**src/rtl/digit_scan_driver.sv**
```systemverilog
// digit_scan_driver
//   Time-multiplexed drive for a 4-digit common-anode seven-segment display.
//   Owns a 2-bit digit phase (0->1->2->3->0), advanced every PRESCALE clocks,
//   and double-buffers a 16-bit hex value so a new value only takes effect at
//   a frame boundary (no tearing mid-frame).
// Ports
//   clk          system clock, rising edge
//   state_reset  synchronous reset, active-high
//   enable       1 = scan, 0 = dark with scan counters held at 0
//   load         1-cycle strobe capturing value/dp_in into the shadow buffer
//   value        four hex nibbles, [3:0] = digit 0 (rightmost)
//   dp_in        decimal point per digit, 1 = lit
//   digit_sel    current scan phase
//   anode        active-low one-hot digit enable
//   seg          active-low segments {g,f,e,d,c,b,a}
//   dp           active-low decimal point
//   frame_done   1-cycle pulse after the phase wraps 3->0
//   pending      shadow holds a value not yet shown
module digit_scan_driver #(
  parameter int unsigned PRESCALE      = 50000,
  parameter bit          BLANK_LEADING = 1'b1
) (
  input  logic        clk,
  input  logic        state_reset,
  input  logic        enable,
  input  logic        load,
  input  logic [15:0] value,
  input  logic [3:0]  dp_in,
  output logic [1:0]  digit_sel,
  output logic [3:0]  anode,
  output logic [6:0]  seg,
  output logic        dp,
  output logic        frame_done,
  output logic        pending
);

  localparam int unsigned PW = (PRESCALE > 1) ? $clog2(PRESCALE) : 1;

  typedef enum logic [1:0] {
    PH_D0 = 2'd0,
    PH_D1 = 2'd1,
    PH_D2 = 2'd2,
    PH_D3 = 2'd3
  } phase_e;

  phase_e      r_phase;
  phase_e      w_phase_nxt;
  logic [PW-1:0] r_presc;
  logic [15:0] r_shadow;
  logic [15:0] r_active;
  logic [3:0]  r_shadow_dp;
  logic [3:0]  r_active_dp;
  logic        r_pending;
  logic [3:0]  r_anode;
  logic [6:0]  r_seg;
  logic        r_dp;
  logic        r_frame_done;

  logic        w_tick;
  logic        w_boundary;
  logic [1:0]  w_sel;
  logic [3:0]  w_nib;
  logic [3:0]  w_lead_zero;
  logic        w_blank;

  // Active-low gfedcba hex decode
  function automatic logic [6:0] hex7(input logic [3:0] n);
    case (n)
      4'h0: hex7 = 7'h40;  4'h1: hex7 = 7'h79;
      4'h2: hex7 = 7'h24;  4'h3: hex7 = 7'h30;
      4'h4: hex7 = 7'h19;  4'h5: hex7 = 7'h12;
      4'h6: hex7 = 7'h02;  4'h7: hex7 = 7'h78;
      4'h8: hex7 = 7'h00;  4'h9: hex7 = 7'h10;
      4'hA: hex7 = 7'h08;  4'hB: hex7 = 7'h03;
      4'hC: hex7 = 7'h46;  4'hD: hex7 = 7'h21;
      4'hE: hex7 = 7'h06;  default: hex7 = 7'h0E;
    endcase
  endfunction

  assign w_tick     = enable && (r_presc == PW'(PRESCALE - 1));
  assign w_boundary = w_tick && (r_phase == PH_D3);
  assign w_sel      = 2'(r_phase);
  assign w_nib      = r_active[{w_sel, 2'b00} +: 4];

  // Digit i (i>=1) is a leading zero when nibbles i..3 are all zero
  always_comb begin
    w_lead_zero    = 4'b0000;
    w_lead_zero[3] = (r_active[15:12] == 4'h0);
    w_lead_zero[2] = w_lead_zero[3] && (r_active[11:8] == 4'h0);
    w_lead_zero[1] = w_lead_zero[2] && (r_active[7:4] == 4'h0);
    w_blank        = BLANK_LEADING && w_lead_zero[w_sel];
  end

  // Phase state register
  always_ff @(posedge clk) begin
    if (state_reset) r_phase <= PH_D0;
    else             r_phase <= w_phase_nxt;
  end

  // Phase next-state: advance on tick, held at digit 0 while disabled
  always_comb begin
    w_phase_nxt = r_phase;
    if (!enable) begin
      w_phase_nxt = PH_D0;
    end else if (w_tick) begin
      case (r_phase)
        PH_D0:   w_phase_nxt = PH_D1;
        PH_D1:   w_phase_nxt = PH_D2;
        PH_D2:   w_phase_nxt = PH_D3;
        default: w_phase_nxt = PH_D0;
      endcase
    end
  end

  // Prescaler, double buffer and registered display decode
  always_ff @(posedge clk) begin
    if (state_reset) begin
      r_presc      <= '0;
      r_shadow     <= '0;
      r_active     <= '0;
      r_shadow_dp  <= '0;
      r_active_dp  <= '0;
      r_pending    <= 1'b0;
      r_anode      <= 4'b1111;
      r_seg        <= 7'h7F;
      r_dp         <= 1'b1;
      r_frame_done <= 1'b0;
    end else begin
      // A load landing on the boundary bypasses the shadow straight to active
      if (w_boundary && load) begin
        r_shadow    <= value;
        r_shadow_dp <= dp_in;
        r_active    <= value;
        r_active_dp <= dp_in;
        r_pending   <= 1'b0;
      end else if (load) begin
        r_shadow    <= value;
        r_shadow_dp <= dp_in;
        r_pending   <= 1'b1;
      end else if (w_boundary && r_pending) begin
        r_active    <= r_shadow;
        r_active_dp <= r_shadow_dp;
        r_pending   <= 1'b0;
      end

      if (!enable) begin
        r_presc      <= '0;
        r_anode      <= 4'b1111;
        r_seg        <= 7'h7F;
        r_dp         <= 1'b1;
        r_frame_done <= 1'b0;
      end else begin
        r_presc      <= w_tick ? '0 : r_presc + PW'(1);
        r_anode      <= ~(4'b0001 << w_sel);
        r_seg        <= w_blank ? 7'h7F : hex7(w_nib);
        r_dp         <= ~r_active_dp[w_sel];
        r_frame_done <= w_boundary;
      end
    end
  end

  assign digit_sel  = w_sel;
  assign anode      = r_anode;
  assign seg        = r_seg;
  assign dp         = r_dp;
  assign frame_done = r_frame_done;
  assign pending    = r_pending;

endmodule
```
**config.mk**
```make
export PLATFORM = ihp-sg13g2
export DESIGN_NAME = digit_scan_driver
export DESIGN_NICKNAME = d
export VERILOG_FILES = /design/src/rtl/digit_scan_driver.sv
export SDC_FILE = /design/constraint.sdc
export NUM_CORES = 1
export LEC_CHECK = 0
export ABC_AREA = 1
export BUFFER_PORTS_ARGS = -buffer_cell sg13g2_buf_2
export CORE_MARGIN = 20
export CORE_UTILIZATION = 30
export DETAILED_ROUTE_END_ITERATION = 7
export SYNTH_ARGS = -nofsm -noshare
export SYNTH_HDL_FRONTEND = slang
export SYNTH_SLANG_ARGS = --single-unit
```
**constraint.sdc**
```tcl
create_clock -name clk -period 1.9 [get_ports clk]
set_input_delay 0.38 -clock clk [delete_from_list [all_inputs] [get_ports clk]]
set_output_delay 0.38 -clock clk [all_outputs]
set_load 0.02 [all_outputs]
```
* Yosys cells after proc, flatten, opt, wreduce, memory -nomap -nowiden *
Memory sizes are Yosys's and may differ from the RTL's. A register that Yosys moved wholly into a read port is not among the register bits.
Index checks and enable logic that the tools add are counted.

storage, ports and cells
  ROM bits = 112
  bits in writable memories = 0
  memories kept = 1
  bits in latches = 0
  flip-flop bits (word level) = 65
  output and inout port bits = 16

memories
  name              depth  bits a word  read ports  clocked after memory_dff  write ports  RTL line  RTL
  (name not given)  16     7            1           1                         0            68        case (n)

operators by class
  equal/unequal tests = 5
  bitwise gates (word level) = 3
  multiply operators = 0
  magnitude comparators = 1
  add/subtract/negate cells = 1
  reductions and logical operators = 18
  multiplexer cells = 17
  shifts and indexed selects = 2
  div/mod/pow operators = 0

operator list
  cell                                                 count
  two-way mux 16 bit                                   5
  two-way mux 4 bit                                    5
  adder 16 x 1 -> 16 bit (second input constant)       1
  == test 16 bit (second input constant)               1
  variable part select 16 x 5 -> 4 bit                 1
  logical NOT 4 bit                                    3
  logical AND 1 bit                                    6
  case mux 2 bit (3 select lines)                      1
  nonzero test 2 bit                                   3
  OR reduction 3 bit                                   2
  binary-select mux 1 bit (select 2 bit)               2
  == test 2 bit (second input constant)                2
  two-way mux 1 bit                                    4
  NOT 4 bit                                            1
  OR reduction 2 bit                                   2
  left shift 1 x 2 -> 4 bit (first input constant)     1
  < comparator 2 x 3 -> 1 bit (second input constant)  1
  == test 2 x 1 -> 1 bit (second input constant)       1
  logical NOT 2 bit                                    1
  != test 2 x 1 -> 1 bit (second input constant)       1
  NOT 1 bit                                            2
  AND reduction 2 bit                                  1

* Logic depth before layout (Yosys ltp) *
Gate-level depths: netlist of run 1.

  depth in word-level cells = 7
  gate-level depth with buffers = 13
  gate-level depth less buffers = 11

* Worst setup path after synthesis of run 1 *
No wires, ideal clock.

  path type = input -> register
  from = input port enable
  to = register r_active_dp[0]
  path buffers = 2
  setup slack = 0.478 ns
  setup time = 0.124 ns
  required time = 1.776 ns
  data arrival time = 1.298 ns
  cell stages on the path = 12
  cells stage by stage = nand3_1 nor4_1 nand3_1 nor2_2 nand2_1 inv_2 nand2b_1 buf_4 inv_4 buf_8 o21ai_1 a21oi_1

on the way
  longest elaborated chain between the ends = 5
  elaborated cells on any way between the ends = 8
  those cells by class = eq/ne: 1; mux: 1; reduce/logical: 6

ends and longest elaborated chain
  element                                                                               RTL line  RTL
  from (decl)                                                                           25        input logic enable,
  logical AND 1 bit (*)                                                                 80        assign w_tick = enable && (r_presc == PW'(PRESCALE - 1));
  logical AND 1 bit (*)                                                                 81        assign w_boundary = w_tick && (r_phase == PH_D3);
  logical AND 1 bit, on equally long branches                                           130, 140
  != test 2 x 1 -> 1 bit (no source line) / nonzero test 2 bit (equally long branches)  --
  AND reduction 2 bit (no source line)                                                  --
  to (signal assigned)                                                                  134       r_active_dp <= dp_in;
  to (signal assigned)                                                                  142       r_active_dp <= r_shadow_dp;
  to (decl)                                                                             52        logic [3:0] r_active_dp;

Mark *: on every way between the ends. The rest lies on a longest branch, timed or not.
A chain may end at the register's enable or synchronous reset.

* Final worst setup path of run 1 *
  from = register r_presc[0]
  to = register r_active[0]

on the way
  longest elaborated chain between the ends = 6
  elaborated cells on any way between the ends = 9
  those cells by class = eq/ne: 2; mux: 1; reduce/logical: 6

ends and longest elaborated chain
  element                                                                               RTL line  RTL
  from (decl)                                                                           48        logic [PW-1:0] r_presc;
  from (signal assigned)                                                                153       r_presc <= w_tick ? '0 : r_presc + PW'(1);
  == test 16 bit (*)                                                                    80
  logical AND 1 bit (*)                                                                 80
  logical AND 1 bit (*)                                                                 81
  logical AND 1 bit, on equally long branches                                           130, 140
  != test 2 x 1 -> 1 bit (no source line) / nonzero test 2 bit (equally long branches)  --
  AND reduction 2 bit (no source line)                                                  --
  to (signal assigned)                                                                  133       r_active <= value;
  to (signal assigned)                                                                  141       r_active <= r_shadow;
  to (decl)                                                                             50        logic [15:0] r_active;

Marked as above.

==> reports/metrics.yaml, run 1 <==
antennaDiodeCount: 0
h-tree-depth: 4
grt_max_degree: 17
viasPerCell: 5.23
totalWireLength_um: 11100
clockBufferDepth: 2
dieArea_mm2: 0.0339
finalWeightedCongestion: 0.481
grt_pass1_wl_um: 17900
final_hold_viol_count: 0
fmax_ghz: 0.613
track_usage: 0.0470
slew_violations: 0
crit_arrival_ns: 1.80
ys_warn_count: 1
leakagePower_uw: 0.797
crit_path_start_kind: "flip-flop"
cts_tree: "built"
root_buffer: "buf_8"
synth_cell_types: 30
port_buffers: 39
area_growth_syn_to_layout_pct: 26.7
ant_nets: 0
fp.dieH_um: 184
cp_num_buf_inv: 3
slowest_stage: "nor3_2"
max_stage_delay_ns: 0.21
first_pass_iters: 4
metal2Wirelength_um: 6070
layout_min_cycle_time_ns: 1.63
rows: 37
min_path_type: "in2reg"
first_iter_violations: 163
finalNonFillerCells: 535
gr-total-overflow: 0
antenna_found_initial: 0
grt_pass1_vias: 2894
via_count: 2800
ys_seq_area_frac: 0.566
tightestPinTransition_ns: 0.295
routed.top_layer: "Metal4"
drive_gt1_frac: 0.125
syn_area_per_cell_um2: 15.8
fin_skew_ns: 0.00504
setup_tns_ns: 0
cts_buffers: 17
crit_family: "simple AND/OR/NAND/NOR gates"
ctsHoldBuffers: 0
drcViolationCount: 0
path_cells: "nand2_2, nor3_2, nand3_1, nor2_2, nand2_1, inv_2, nand2b_1, buf_1, buf_1, a21oi_1, nor2_1"
drv_fanout: 1
pin_count: 40
wl_metal3_um: 4800
crit_fanout: 7
die_x_um: 184
placedCellCount: 510
utilization: 0.393
drv_cap: 0
syn_area_mm2: 0.00623
slew_headroom: 0.882
outcome: "finished, violations left"
cts_setup_buffers: 0
place_area_mm2: 0.00710
nWellTaps: 0
start_util: 0.310
setup_violations: 0
wl_per_cell_um: 20.7
final_area_mm2: 0.00789
required_ns: 2.07
critPathLaunch: "r_presc[0]"
fp.coreArea_mm2: 0.0201
hpwl_um: 8730
ctsResizeCount: 0
clk_latency_ns: 0.29
violations: "fanout limit"
worstHoldStart: "state_reset"
syn_inst: 394
finalCritPeriodShare: 0.858
ys_ff_latch: 72
hold_slack_ns: 0.257
r2r_start: "r_presc[0]"
critPathKind: "reg2reg"
cts_sinks: 72
finalNetCount: 553
clk_pin_slew_ns: 0.03
powerDensity_mw_per_mm2: 506
end_kind: "flip-flop"
wl_metal4_um: 187
rsz0062_at_grt: "false"
peakVddDrop_mv: 3.18
crit_top_cell: "buf_1"
[power by group]
part           switching (uW)  internal, uW
registers                6.35          2070
logic                    76.2          45.8
clock network             527          1270
[worst register-to-register path: cells and delay by family (launching register included)]
kind / cells / stage delay, ns
AOI/OAI and AO/OA: 1 / 0.08
buffers and inverters: 3 / 0.36
DFF: 1 / 0.20
and+or+nand+nor: 7 / 0.88
[cells in the mapped netlist, drive strengths merged]
library cell | count | share of area
a22oi | 9 | 0.016
nand3 | 9 | 0.013
xnor2 | 1 | 0.0023
o21ai | 23 | 0.033
inv | 40 | 0.036
nand2 | 47 | 0.056
nand3b | 2 | 0.0041
nand4 | 2 | 0.0035
a21oi | 35 | 0.051
nor3 | 31 | 0.049
nor2 | 65 | 0.076
a21o | 4 | 0.0082
dfrbpq | 72 | 0.57
nor4 | 2 | 0.0052
nand2b | 15 | 0.022
or4 | 2 | 0.0047
tiehi | 1 | 0.0012
nor2b | 15 | 0.022
buf | 16 | 0.025
and2 | 3 | 0.0044
[state kept, by name (all words and copies together) (netlist names)]
signal       cells
anode            4
digit_sel        2
dp               1
frame_done       1
pending          1
r_active        16
r_active_dp      4
r_presc         16
r_shadow        16
r_shadow_dp      4
seg              7
[per-layer routing]
| layer | track usage | up-vias |
|---|---|---|
| Metal1 | - | 1548 |
| Metal2 | 0.121 | 1203 |
| Metal3 | 0.0721 | 49 |
| Metal4 | 0.000804 | 0 |
| Metal5 | 0 | - |
[final timing paths]
check,to,slack [ns],cells after the start
setup / recovery,r_active[0],0.27,11
hold / removal,r_active[3],0.26,2
setup reg to reg,r_active[0],0.27,11
hold reg to reg,r_presc[0],0.29,1
[placed cells by master, fill, tap and decap left out, types with 4 or more instances in the layout]
cell type and instances:
nor2b_1 14, buf_1 22, buf_2 39, nor3_1 28
tiehi 72, nand3_1 9, nand2b_1 15, nor2_1 64
dfrbpq_1 72, nand2_1 44, a22oi_1 9, buf_16 16
a21oi_1 35, inv_1 46, o21ai_1 23, a21o_1 4
[kinds of logic after synthesis]
| group | Yosys count | synth area share |
|---|---|---|
| simple gates | 193 | 0.261 |
| flops | 72 | 0.566 |
| compound gates | 71 | 0.108 |
| buf+inv | 56 | 0.0614 |
| xor+xnor | 1 | 0.00233 |
| other cells | 1 | 0.00116 |
[metrics by stage]
step	worst slack, ns	total power (uW)
after floorplan	0.478	2170
final	0.270	3990
after global placement	0.169	2210
after detailed placement	0.123	2210
after CTS	0.249	4020
after global routing	0.127	4100
[layout make-up]
| class | count | area, um^2 |
|---|---|---|
| inverters | 40 | 225 |
| multi-input cells | 265 | 2310 |
| clock inverters | 8 | 43.5 |
| flip-flops and latches | 72 | 3530 |
| repair buffers | 61 | 513 |
| tie cells | 72 | 523 |
| fillers | 1265 | 12200 |
| clock buffers | 17 | 749 |
Power figures use the tool's default switching activity.
==> run 2, diff against run 1 <==
--- a/config.mk
+++ b/config.mk
@@ -9,6 +9,7 @@
 export BUFFER_PORTS_ARGS = -buffer_cell sg13g2_buf_2
 export CORE_MARGIN = 20
 export CORE_UTILIZATION = 30
+export CTS_BUF_LIST = sg13g2_buf_8
 export DETAILED_ROUTE_END_ITERATION = 7
 export SYNTH_ARGS = -nofsm -noshare
 export SYNTH_HDL_FRONTEND = slang
==> run 2 against run 1 <==
Against the previous run:
- the flow still finishes with violations (fanout limit)
- non-clock buffer count stayed put
- sequential power hardly changed
- flip-flop and latch count stayed put
- maximum frequency is 0.62% higher
- total power is 18% lower
- critical endpoint unchanged
==> reports/metrics.yaml, run 2 (synthesis results as in run 1) <==
first_pass_iters: 4
drive_gt1_frac: 0.125
grt_pass1_wl_um: 17700
setup_violations: 0
reg_top3: "r_active x16, r_presc x16, r_shadow x16"
required_ns: 2.01
totalWireLength_um: 11000
crit_fanout: 7
final_cell_mix: "72 x dfrbpq_1, 72 x tiehi, 64 x nor2_1"
critPathLaunch: "r_presc[0]"
first_iter_violations: 151
critPathKind: "reg2reg"
clk_latency_ns: 0.23
layout_min_cycle_time_ns: 1.62
viasPerCell: 5.27
h-tree-depth: 4
powerDensity_mw_per_mm2: 435
drv_fanout: 1
nWellTaps: 0
finalNonFillerCells: 535
r2r_cells: 11
fin_skew_ns: 0.00471
grt_max_degree: 17
final_hold_viol_count: 0
die_x_um: 184
fp.coreArea_mm2: 0.0201
slew_violations: 0
crit_arrival_ns: 1.73
ant_nets: 0
hpwl_um: 8730
port_buffers: 39
drcViolationCount: 0
root_buffer: "buf_8"
cts_sinks: 72
finalNetCount: 553
leakagePower_uw: 0.807
tightestPinTransition_ns: 0.290
dieArea_mm2: 0.0339
fp.dieH_um: 184
r2r_start: "r_presc[0]"
r2r_slack_ns: 0.28
area_growth_syn_to_layout_pct: 21.1
finalCritPeriodShare: 0.853
outcome: "finished, violations left"
peakVddDrop_mv: 2.45
crit_path_start_kind: "flip-flop"
placedCellCount: 510
start_util: 0.310
min_path_type: "reg2reg"
violations: "fanout limit"
antenna_found_initial: 0
crit_path_end: "r_active[0]"
grt_pass1_vias: 2875
via_count: 2822
wl_per_cell_um: 20.6
setup_tns_ns: 0
cts_tree: "built"
cts_setup_buffers: 0
pin_count: 40
slew_headroom: 0.885
rsz0062_at_grt: "false"
fmax_ghz: 0.617
ctsResizeCount: 0
finalWeightedCongestion: 0.481
r2r_end: "r_active[0]"
end_kind: "flip-flop"
clockBufferDepth: 2
rows: 37
ctsHoldBuffers: 0
clk_pin_slew_ns: 0.03
cts_buffers: 17
hold_slack_ns: 0.290
track_usage: 0.0466
drv_cap: 0
antennaDiodeCount: 0
gr-total-overflow: 0
-- run 2: cell types whose count changed in the layout (fill, tap and decap cells not counted) --
| cell | delta |
|---|---|
| buf_16 | -16 |
| buf_8 | +16 |
-- run 2: worst min-delay path by stage --
stage	startpoint	slack, ns	depth (start not counted)	to
CTS	r_presc[0]	0.29	1	r_presc[0]
floorplan	r_presc[0]	0.26	1	r_presc[0]
global placement	r_presc[0]	0.27	1	r_presc[0]
detailed placement	r_presc[0]	0.28	1	r_presc[0]
finish	r_presc[0]	0.29	1	r_presc[0]
global route	r_presc[0]	0.30	1	r_presc[0]
-- run 2: per-stage QoR --
step | setup WS (ns) | instance area (um^2) | utilization | total power [uW]
floorplan | 0.478 | 6750 | - | 2170
CTS | 0.259 | 7550 | 0.376 | 3310
finish | 0.280 | 7550 | 0.376 | 3280
detailed placement | 0.123 | 7100 | 0.354 | 2210
global route | 0.144 | 7550 | 0.376 | 3380
global placement | 0.169 | 7100 | 0.354 | 2210
-- run 2: cell type report --
type,count,area (um^2)
fill,1295,12500
sequential,72,3530
multi-input combinational,265,2310
tie,72,523
timing repair buffer,61,513
clock buffer,17,401
inverter,40,225
clock inverter,8,43.5
-- run 2: metal layers --
metal | part of all wire | track usage | wire, um | up-vias
Metal5 | 0 | 0 | 0 | -
Metal4 | 0.018 | 0.000536 | 198 | 0
Metal3 | 0.44 | 0.0722 | 4830 | 58
Metal2 | 0.54 | 0.119 | 5990 | 1214
Metal1 | - | - | - | 1550
-- run 2: worst max-delay path: stages (launching register included) --
cell      delay (ns)
dfrbpq_1        0.21
nand2_2         0.08
nor3_2          0.20
nand3_1         0.18
nor2_2          0.09
nand2_1         0.07
inv_2           0.06
nand2b_1        0.21
buf_1           0.18
buf_1           0.11
a21oi_1         0.07
nor2_1          0.04
-- run 2: where the power goes --
group / switching, uW / internal [uW]
Combinational: 76.3 / 45.8
Clock: 427 / 663
Sequential: 6.44 / 2060
Total: 509 / 2770
==> run 3, diff against run 2 <==
--- a/config.mk
+++ b/config.mk
@@ -5,7 +5,6 @@
 export SDC_FILE = /design/constraint.sdc
 export NUM_CORES = 1
 export LEC_CHECK = 0
-export ABC_AREA = 1
 export BUFFER_PORTS_ARGS = -buffer_cell sg13g2_buf_2
 export CORE_MARGIN = 20
 export CORE_UTILIZATION = 30
==> run 3 against run 2 <==
Against the previous run:
- the flow still finishes with violations (fanout limit)
- die area is 3.0% higher
- synthesized area increased by 3.8%
- final cell count decreased by 1.1%
- core utilization down 0.40 points
- count of clock-buffer cells in the layout is the same
- wire length is 3.4% higher
- critical endpoint unchanged
- largest power group unchanged
- highest routed layer unchanged
==> reports/metrics.yaml, run 3 <==
synthSimpleGateAreaFrac: 0.248
yosysMostFrequentCell: "dfrbpq_1"
synth_cell_types: 28
rsz0062_at_grt: "false"
ys_warn_count: 1
synth_comb_area_leader: "simple AND/OR/NAND/NOR gates"
ctsResizeCount: 0
antennaDiodeCount: 0
wl_metal4_um: 40
slew_headroom: 0.848
peakVddDrop_mv: 6.33
leakagePower_uw: 0.851
reg_top3: "r_active x16, r_presc x16, r_shadow x16"
layout_min_cycle_time_ns: 1.58
min_path_cells: 2
root_buffer: "buf_8"
ctsHoldBuffers: 0
yosys.area.top_type: "dfrbpq_1"
multiInputGateArea_mm2: 0.00263
synth.top_cell.area_share: 0.545
fin_skew_ns: 0.00348
clk_pin_slew_ns: 0.03
muxShareOfSynthArea: 0.0294
violations: "fanout limit"
synth_xor_area_frac: 0.0381
fill_cells: 1372
drv_cap: 0
fmax_ghz: 0.633
synth_ff_type: "dfrbpq_1"
clk_latency_ns: 0.23
dieArea_mm2: 0.0349
cts_tree: "built"
drv_fanout: 1
setup_violations: 0
synth_compound_area_frac: 0.0903
viasPerCell: 5.40
nWellTaps: 0
gr-total-overflow: 0
wl_per_cell_um: 21.5
start_util: 0.308
port_buffers: 39
cts_setup_buffers: 0
antenna_found_initial: 0
rows: 38
wl_metal3_um: 5270
fp.coreArea_mm2: 0.0210
r2r_slack_ns: 0.32
track_usage: 0.0476
final_hold_viol_count: 0
area_growth_syn_to_layout_pct: 20.9
path_cells: "and4_2, nand4_1, nor4_2, nand3_1, a21oi_1"
crit_arrival_ns: 1.68
hold_slack_ns: 0.300
cts_sinks: 72
slowest_stage: "nor4_2"
fp.dieH_um: 187
ys_seq_area_frac: 0.545
required_ns: 2.00
critPathKind: "reg2reg"
end_kind: "flip-flop"
pin_count: 40
hpwl_um: 8890
totalWireLength_um: 11400
die_x_um: 187
synth_common_cells: "72 x dfrbpq_1, 50 x nand2_1, 42 x a21oi_1, 36 x nand2b_1, 33 x nor2_1"
min_path_type: "reg2reg"
regArea_mm2: 0.00353
h-tree-depth: 4
synth_area_leaders: "dfrbpq_1 55%, a21oi_1 5.9%, nand2_1 5.6%, nand2b_1 5.0%, nor2_1 3.7%"
crit_path_start_kind: "flip-flop"
syn_area_mm2: 0.00647
first_iter_violations: 132
via_count: 2858
powerDensity_mw_per_mm2: 420
finalNetCount: 547
drive_gt1_frac: 0.115
grt_max_degree: 17
drcViolationCount: 0
setup_tns_ns: 0
max_stage_delay_ns: 0.40
first_pass_iters: 4
grt_pass1_wl_um: 18500
ant_nets: 0
clockBufferDepth: 2
slew_violations: 0
grt_pass1_vias: 3037
tightestPinTransition_ns: 0.381
finalWeightedCongestion: 0.480
metal2Wirelength_um: 6080
r2r_cells: 5
crit_fanout: 7
ys_ff_latch: 72
syn_area_per_cell_um2: 16.7
cts_buffers: 17
final_cell_mix: "72 x dfrbpq_1, 72 x tiehi, 50 x nand2_1"
finalCritPeriodShare: 0.832
outcome: "finished, violations left"
syn_inst: 387
==> run 3: cell type report <==
| type | instances | share of cell area |
|---|---|---|
| clock buffers | 17 | 0.0513 |
| clock inverters | 8 | 0.00557 |
| inverters | 16 | 0.0111 |
| multi-input cells | 274 | 0.336 |
| flip-flops and latches | 72 | 0.451 |
| tie cells | 72 | 0.0668 |
| repair buffers | 70 | 0.0782 |
==> run 3: path summary, 6_finish.rpt <==
check	from	end
min reg2reg	r_active[3]	r_active[3]
max	r_presc[0]	r_active[0]
max reg2reg	r_presc[0]	r_active[0]
min	r_active[3]	r_active[3]
==> run 3: logic make-up after synthesis <==
group | after synthesis
AOI/OAI and AO/OA | 64
xor gates and xnor gates | 17
buffers and inverters | 40
DFF | 72
muxes | 5
other | 1
and+or+nand+nor | 188
==> run 3: critical path, delay by kind of cell, from the launching register on <==
| kind | cells | cell delay, ns |
|---|---|---|
| flops | 1 | 0.24 |
| compound gates | 1 | 0.12 |
| simple gates | 4 | 1.10 |
==> run 3: per-layer routing <==
| layer | global-route usage | vias to the layer above | share of wire |
|---|---|---|---|
| Metal3 | 0.0778 | 26 | 0.46 |
| Metal2 | 0.117 | 1280 | 0.53 |
| Metal4 | 0 | 0 | 0.0035 |
| Metal5 | 0 | - | 0 |
| Metal1 | - | 1552 | - |
==> run 3: power by group <==
part | internal (uW) | switching (uW)
registers | 2060 | 8.58
logic | 50.4 | 74.3
clock network | 663 | 428
==> run 3: through the flow <==
stage | setup slack [ns] | cell area [um^2] | util | std cells | total power [uW]
6_report | 0.320 | 7820 | 0.372 | 529 | 3290
5_1_grt | 0.203 | 7820 | 0.372 | 529 | 3390
3_5_place_dp | 0.343 | 7380 | 0.351 | 504 | 2210
3_3_place_gp | 0.390 | 7380 | 0.351 | 504 | 2210
2_1_floorplan | 0.612 | 6990 | - | 458 | 2160
4_1_cts | 0.326 | 7820 | 0.372 | 529 | 3320
